--- src/rtl/prog_loader.sv ---
// Byte-stream program loader for picoMIPS: writes a framed image into program memory, holding the CPU in reset until done.
// Defining LOADER_CHECKSUM_EN adds a trailing XOR checksum byte to the frame (CHECK state).
module prog_loader #(
    parameter int Psize = 4,
    parameter int Isize = 17
) (
    input  logic             clk,
    input  logic             reset,
    input  logic             start,
    input  logic [7:0]       rx_data,
    input  logic             rx_valid,
    output logic             rx_ready,
    output logic             we,
    output logic [Psize-1:0] waddr,
    output logic [Isize-1:0] wdata,
    output logic             cpu_reset,
    output logic             done,
    output logic             error,
    output logic [2:0]       dbg_state
);
    localparam int NB = (Isize + 7) / 8;
    localparam int BW = (NB > 1) ? $clog2(NB) : 1;
    localparam logic [Psize:0] ONE_W = 1;

`ifdef LOADER_CHECKSUM_EN
    typedef enum logic [2:0] {IDLE, COUNT, DATA, CHECK, LAST, DONE, ERROR} state_t;
`else
    typedef enum logic [2:0] {IDLE, COUNT, DATA, LAST, DONE, ERROR} state_t;
`endif

    // Handshake: a byte moves on a rising edge where rx_valid && rx_ready.
    // rx_ready depends only on the registered state, never on rx_valid.
    state_t            state_q;
    logic [Psize:0]    cnt_q;
    logic [Psize:0]    widx_q;
    logic [BW-1:0]     bidx_q;
    logic [NB*8-1:0]   shift_q;
    logic              we_q;
    logic [Psize-1:0]  waddr_q;
    logic [Isize-1:0]  wdata_q;
    logic              cpu_reset_q;
    logic              done_q;
    logic              error_q;
`ifdef LOADER_CHECKSUM_EN
    logic [7:0]        xor_q;
`endif

    logic              accept;
    logic              last_byte;
    logic              last_word;
    logic [NB*8-1:0]   word_d;

    always_comb begin
        rx_ready = 1'b0;
        case (state_q)
            COUNT, DATA: rx_ready = 1'b1;
`ifdef LOADER_CHECKSUM_EN
            CHECK:       rx_ready = 1'b1;
`endif
            default:     rx_ready = 1'b0;
        endcase
    end

    assign accept    = rx_valid && rx_ready;
    assign last_byte = (bidx_q == BW'(NB - 1));
    assign last_word = (widx_q == cnt_q - ONE_W);
    // Bytes arrive MSB first; older bytes fall off the top of the window.
    assign word_d    = (shift_q << 8) | (NB*8)'(rx_data);

    always_ff @(posedge clk or posedge reset) begin
        if (reset) begin
            state_q     <= IDLE;
            cnt_q       <= '0;
            widx_q      <= '0;
            bidx_q      <= '0;
            shift_q     <= '0;
            we_q        <= 1'b0;
            waddr_q     <= '0;
            wdata_q     <= '0;
            cpu_reset_q <= 1'b1;
            done_q      <= 1'b0;
            error_q     <= 1'b0;
`ifdef LOADER_CHECKSUM_EN
            xor_q       <= '0;
`endif
        end else begin
            we_q <= 1'b0;
            case (state_q)
                IDLE: if (start) state_q <= COUNT;
                COUNT: if (accept) begin
                    if (rx_data == 8'd0 || int'(rx_data) > (1 << Psize)) begin
                        state_q <= ERROR;
                        error_q <= 1'b1;
                    end else begin
                        cnt_q   <= (Psize+1)'(rx_data);
                        widx_q  <= '0;
                        bidx_q  <= '0;
                        state_q <= DATA;
                    end
`ifdef LOADER_CHECKSUM_EN
                    xor_q <= rx_data;
`endif
                end
                DATA: if (accept) begin
`ifdef LOADER_CHECKSUM_EN
                    xor_q <= xor_q ^ rx_data;
`endif
                    if (last_byte) begin
                        we_q    <= 1'b1;
                        waddr_q <= widx_q[Psize-1:0];
                        wdata_q <= word_d[Isize-1:0];
                        bidx_q  <= '0;
                        widx_q  <= widx_q + ONE_W;
                        if (last_word) begin
`ifdef LOADER_CHECKSUM_EN
                            state_q <= CHECK;
`else
                            state_q <= LAST;
`endif
                        end
                    end else begin
                        shift_q <= word_d;
                        bidx_q  <= bidx_q + BW'(1);
                    end
                end
`ifdef LOADER_CHECKSUM_EN
                CHECK: if (accept) begin
                    if (rx_data == xor_q) begin
                        state_q     <= DONE;
                        done_q      <= 1'b1;
                        cpu_reset_q <= 1'b0;
                    end else begin
                        state_q <= ERROR;
                        error_q <= 1'b1;
                    end
                end
`endif
                LAST: begin
                    state_q     <= DONE;
                    done_q      <= 1'b1;
                    cpu_reset_q <= 1'b0;
                end
                DONE: if (start) begin
                    state_q     <= COUNT;
                    done_q      <= 1'b0;
                    cpu_reset_q <= 1'b1;
                end
                ERROR: if (start) begin
                    state_q <= COUNT;
                    error_q <= 1'b0;
                end
                default: state_q <= IDLE;
            endcase
        end
    end

    assign we        = we_q;
    assign waddr     = waddr_q;
    assign wdata     = wdata_q;
    assign cpu_reset = cpu_reset_q;
    assign done      = done_q;
    assign error     = error_q;
    assign dbg_state = state_q;
endmodule

--- config.mk ---
export PLATFORM = ihp-sg13g2
export DESIGN_NAME = prog_loader
export DESIGN_NICKNAME = d
export VERILOG_FILES = /design/src/rtl/prog_loader.sv
export SDC_FILE = /design/constraint.sdc
export NUM_CORES = 1
export LEC_CHECK = 0
export BUFFER_PORTS_ARGS = -buffer_cell sg13g2_buf_2
export CAP_MARGIN = 20
export CORE_UTILIZATION = 35
export CTS_CLUSTER_DIAMETER = 40
export DETAILED_ROUTE_END_ITERATION = 8
export PLACE_DENSITY = 0.57
export SLEW_MARGIN = 20
export SYNTH_ARGS = -nofsm -noshare
export SYNTH_HDL_FRONTEND = slang
export SYNTH_SLANG_ARGS = --single-unit
--- constraint.sdc ---
create_clock -name clk -period 1.28 [get_ports clk]
set_input_delay 0.064 -clock clk [delete_from_list [all_inputs] [get_ports clk]]
set_output_delay 0.064 -clock clk [all_outputs]
set_load 0.05 [all_outputs]
==> results of run 1 <==
-- cells by family after synthesis --
logic type,synth area share (%)
mux,16.9
xor+xnor,1.76
flops,58.4
buf+inv,2.56
simple gates,12.1
compound gates,8.38
-- state kept, by name (all words and copies together) (netlist names) --
name and count:
done 1, error 1, cnt_q 5, wdata 17, dbg_state 3, waddr 4, we 1, shift_q 9
widx_q 5, bidx_q 2, cpu_reset 1
-- layout by cell type, fill, tap and decap left out --
| cell type | netlist | routed |
|---|---|---|
| dfrbpq_1 | 49 | 49 |
| buf_2 | 2 | 41 |
| mux2_1 | 36 | 36 |
| buf_1 | 4 | 20 |
| inv_1 | 8 | 15 |
| a21oi_1 | 13 | 13 |
| o21ai_1 | 10 | 10 |
| buf_4 | 1 | 10 |
| nor2b_1 | 9 | 9 |
| nor2_1 | 9 | 9 |
| nand2_1 | 8 | 8 |
| nand2b_1 | 6 | 6 |
| nand3_1 | 6 | 6 |
| a221oi_1 | 6 | 6 |
| nor3_1 | 5 | 5 |
| buf_8 | 0 | 4 |
| xnor2_1 | 3 | 3 |
| or2_1 | 3 | 3 |
| a21o_1 | 3 | 3 |
| mux2_2 | 2 | 2 |
| and2_1 | 2 | 2 |
| nor4_1 | 2 | 2 |
| xor2_1 | 2 | 2 |
| or3_1 | 2 | 2 |
| nor2_2 | 1 | 1 |
| nor4_2 | 1 | 1 |
| a22oi_1 | 1 | 1 |
| nand3b_1 | 1 | 1 |
-- power by group --
part	total [µW]	internal, µW	switching (µW)
clock network	625	276	349
registers	2860	2670	197
logic	1210	500	707
-- worst register-to-register path: stages (launching register included) --
cell and delay (ns):
dfrbpq_1 0.26, nor2b_1 0.20, mux2_1 0.20, or3_1 0.15
or3_1 0.15, a22oi_1 0.08
-- stage by stage --
stage / utilization, % / power, µW
CTS: 42.4 / 4750
finish: 42.4 / 4700
global route: 42.4 / 4940
floorplan: - / 3750
detailed placement: 40.9 / 4120
global placement: 40.9 / 4110
-- layout make-up --
class,instances,share of cell area (%)
inverter,8,0.899
clock inverter,7,0.786
sequential,49,49.5
clock buffer,9,2.70
multi-input combinational,131,33.2
timing repair buffer,66,12.9
-- synthesized netlist by cell type --
library cell and n:
buf_4 1, dfrbpq_1 49, or2_1 3, nand3_1 6, a221oi_1 6, nor2_2 1
a21oi_1 13, nand3b_1 1, nor4_1 2, nor2_1 9, mux2_1 36, nor2b_1 9
mux2_2 2, a22oi_1 1, nor4_2 1, buf_2 2, nand2_1 8, o21ai_1 10
buf_1 4, inv_1 8, xor2_1 2, xnor2_1 3, or3_1 2, nand2b_1 6
and2_1 2, a21o_1 3, nor3_1 5
-- per-layer routing --
layer / wire length [µm] / global-route usage [%] / vias up
Metal4: 53 / 0 / 0
Metal2: 3690 / 12.0 / 698
Metal5: 0 / 0 / -
Metal1: - / - / 879
Metal3: 3320 / 8.43 / 9
-- worst min path at each step --
stage / start / endpoint / slack [ns]
2_1_floorplan: rx_data[0] / wdata[0]$_DFFE_PP0P_ / 0.19
4_1_cts: rx_data[7] / wdata[7]$_DFFE_PP0P_ / 0.02
6_report: rx_data[5] / wdata[5]$_DFFE_PP0P_ / 0.04
3_5_place_dp: rx_data[5] / shift_q[5]$_DFFE_PP0P_ / 0.28
3_3_place_gp: rx_data[5] / wdata[5]$_DFFE_PP0P_ / 0.28
5_1_grt: rx_data[7] / wdata[7]$_DFFE_PP0P_ / 0.01
==> metrics, run 1 <==
Hold Crit Depth 2; drt drc 0; area leader, netlist dfrbpq_1; Seq/Total Area, Yosys 58.4%; CTS buffer count 9; H-Tree Depth 3; Pwr per Cell Area around 970 nW/µm²; Reg area between 2000 and 2500 µm²; Clock Sinks ~50; DR vias/cell ~6; Clock Skew roughly 0.007 ns; Ys Warns 1; Mean Syn Cell Area 21.1 µm²; Crit Path Max Fanout 8; Area contributors post-synth dfrbpq_1 58%, mux2_1 16%, a21oi_1 2.9%; sum of negative setup slack 0 ns; Die Area about 20000 µm²; fillers between 700 and 800; post-route setup slack around 0.10 ns; Hold Slack 0.0391 ns; final worst-path cycle share just over 90%; Placer Congestion about 0.46; diode count 0; share of cells above drive strength 1 21.9%; WP data arrival around 1.3 ns; Largest stage delay, worst path 0.26 ns; CTS tree done; Core Area approximately 11000 µm²; post-CTS resize count 0; largest net degree at the start of global routing 9; Max Slew Vio Count 0; final setup fails 0; I/O Buffers 40; final instance area 4850 µm²; relative slew slack just under 90%; Final Hold Fails 0; initial core utilization a little over a third; DR pass1 iterations 4; Longest Clk Path Bufs 2; Synth Cell Area 4110 µm²; Worst-Margin Slew around 0.28 ns; class of the most critical setup path flip-flop to flip-flop; vias in the first global route 1744; Post-Syn Nets 207; Mapped Cells slightly below 200; post-layout min period between 1 and 1.5 ns; CP endpoint dbg_state[0]$_DFFE_PP0P_; Die Wd 143 µm; launch point of the worst path dbg_state[0]$_DFFE_PP0P_; Post-CTS Setup Repair Bufs 0; CP delay by family, top simple AND/OR/NAND/NOR gates; Startpoint Class flip-flop; Avg WL per Cell roughly 26 µm; Worst-path clk slew about 0.050 ns; Final ANT Viol Nets 0; die height 143 µm; Cell Rows 28; Crit. End Element flip-flop; Yosys reg bits a little under 50; Placed Instances 254; vias 1586; critical path depth 5; first-iteration detailed-routing DRC count between 60 and 70; Hold-fix buffers, CTS 0; Multi-input gate area between 1500 and 2000 µm²; global-route wire length before repair 11300 µm; critical-path cell list nor2b_1 -> mux2_1 -> or3_1 -> or3_1 -> a22oi_1; initial antenna violation count 0; Lkg Pwr around 0.44 µW; Crit-path slowest cell dfrbpq_1; FF-to-FF Start dbg_state[0]$_DFFE_PP0P_; tapcell count 0; outcome completed; max-fanout violation count 0; worst ir drop on vdd around 5100 µV; dpl ws around 0.13 ns; hpwl dp about 5400 µm; Final Non-Filler Cells 270; GR Overflow Total 0; P&R area growth vs syn 17.8%; Max-Cap Viols 0; Clock Latency Late Sink approximately 0.23 ns; Hold Crit Class input pin to flip-flop; routed wire length between 7000 and 8000 µm; IO Pins 41; worst path bufs/invs 0; Clk Tree Root Cell buf_4; Max Clk Rate roughly 0.85 GHz; Yosys top cell area share 58.4%; Critical Path RT about 1.4 ns; Post-DP Area about 4700 µm²; cells on worst reg2reg path 5; Final #Nets 277; RSZ-0062 raised after global routing false; worst r2r dst dbg_state[0]$_DFFE_PP0P_; slack of the worst reg-to-reg path 0.10 ns; most used cell, CP or3_1; library cells used by synthesis 27; GRT Overall Usage 5.01%
Power figures use the tool's default switching activity.
==> run 2, diff against run 1 <==
--- a/config.mk
+++ b/config.mk
@@ -10,6 +10,7 @@
 export CORE_UTILIZATION = 35
 export CTS_CLUSTER_DIAMETER = 40
 export DETAILED_ROUTE_END_ITERATION = 8
+export GPL_TIMING_DRIVEN = 0
 export PLACE_DENSITY = 0.57
 export SLEW_MARGIN = 20
 export SYNTH_ARGS = -nofsm -noshare
==> run 2 against run 1 <==
  * Register-to-register slack better by 0.02 ns
  * Sequential share of layout area about the same
  * Clock power up 1%
  * Combinational power is essentially flat
  * Non-clock buffer count grew 2
  * Final area about the same
  * Via count increased by 2.2%
  * First-iteration DRC count rose by 22%
==> metrics, run 2 (synthesized netlist as in run 1, its figures left out) <==
class of the most critical setup path flip-flop to flip-flop; vias roughly 1600; commonest non-fill, non-tap cell in the layout dfrbpq_1; most frequent cells in the layout 49 x dfrbpq_1, 46 x buf_2, 36 x mux2_1, 18 x buf_1, 15 x inv_1; Clk Tree Root Cell buf_4; Crit Path Max Fanout 8; GRT Overall Usage under 10%; initial core utilization a little over a third; launch point of the worst path dbg_state[0]$_DFFE_PP0P_; DR pass1 iterations 4; CTS buffer count 9; Longest Clk Path Bufs 2; Cell Rows 28; Clock Latency Late Sink between 0.2 and 0.25 ns; max-fanout violation count 0; Final Hold Fails 0; Startpoint Class flip-flop; tapcell count 0; largest net degree at the start of global routing 9; GR Overflow Total 0; post-layout min period roughly 1.2 ns; Core Area approximately 11000 µm²; Worst-Margin Slew around 0.29 ns; RSZ-0062 raised after global routing false; vias in the first global route between 1500 and 2000; diode count 0; Clock Sinks just under 50; H-Tree Depth 3; initial antenna violation count 0; Crit. End Element flip-flop; first-iteration detailed-routing DRC count 82; Max-Cap Viols 0; Clock Skew between 0.005 and 0.006 ns; final worst-path cycle share between 90% and 100%; relative slew slack just under 90%; outcome completed; die height 143 µm; worst ir drop on vdd about 7600 µV; Critical Path RT around 1.4 ns; Max Slew Vio Count 0; Final ANT Viol Nets 0; final setup fails 0; FF-to-FF Start dbg_state[0]$_DFFE_PP0P_; drt drc 0; hpwl dp 5550 µm; Worst-path clk slew roughly 0.05 ns; Hold Crit Start rx_data[7]; Max Clk Rate around 0.86 GHz; routed wire length about 7300 µm; DR vias/cell between 5 and 6; Placer Congestion between 0.4 and 0.5; IO Pins 41; P&R area growth vs syn 17.8%; Lkg Pwr about 0.43 µW; final core utilization between 40% and 50%; CTS tree done; I/O Buffers 40; Hold Crit Class input pin to flip-flop; Hold Slack 0.0399 ns; Die Wd roughly 140 µm; WP data arrival 1.27 ns; global-route wire length before repair between 10000 and 15000 µm; Die Area roughly 21000 µm²; Pwr per Cell Area approximately 1000 nW/µm²; Avg WL per Cell 27.0 µm; max reg flops 17; share of cells above drive strength 1 approximately 25%; Final #Nets about 280
## run 2: critical path, cell delays in order, from the launching register on
cell and delay (ns):
dfrbpq_1 0.25, nor2b_2 0.11, nand2b_2 0.09, nor2_2 0.11
buf_2 0.12, buf_2 0.16, mux2_2 0.20
## run 2: stage by stage
stage               setup TNS, ns  cells  power, µW  instance area [µm²]  worst slack (ns)
floorplan                 -0.0595    195       3750                 4110           -0.0103
global placement           -14.10    235       4070                 4480            -0.273
detailed placement          -4.69    248       4100                 4570            -0.275
CTS                             0    271       4750                 4800            0.0273
global route                    0    272       4940                 4840            0.0172
finish                          0    272       4720                 4840             0.121
## run 2: cell type report
| class | count | area, µm² |
|---|---|---|
| plain buffers | 7 | 61.7 |
| clock buffers | 9 | 131 |
| clock inverters | 7 | 38.1 |
| fillers | 699 | 6590 |
| inverters | 8 | 43.5 |
| multi-input cells | 131 | 1630 |
| flip-flops and latches | 49 | 2400 |
| repair buffers | 61 | 544 |
## run 2: power by group
group / internal [µW] / switching (µW) / total, µW
clock: 276 / 357 / 634
combinational: 525 / 706 / 1230
sequential: 2670 / 192 / 2860
total: 3470 / 1260 / 4720
## run 2: repair_timing
item                                    in CTS  in global routing
hold buffers                                 0                  0
endpoints found under the hold margin        0                  0
setup buffers                                7                  1
gates resized for setup                      4                  8
pin swaps                                    1                  0
endpoints found under the setup margin      25                 33
## run 2: per-layer routing
metal	track usage (%)	routed length, µm
Metal2	12.4	3750
Metal3	8.59	3490
Metal4	0	102
Metal5	0	0
## run 2: worst paths after layout
check,to,cells after the start,slack [ns]
worst max-delay path,wdata[3]$_DFFE_PP0P_,6,0.12
worst min-delay path,wdata[7]$_DFFE_PP0P_,2,0.04
worst max register to register,wdata[3]$_DFFE_PP0P_,6,0.12
worst min register to register,wdata[10]$_DFFE_PP0P_,1,0.32
max in group asynchronous,wdata[1]$_DFFE_PP0P_,5,0.40
min in group asynchronous,widx_q[3]$_DFFE_PP0P_,2,0.10
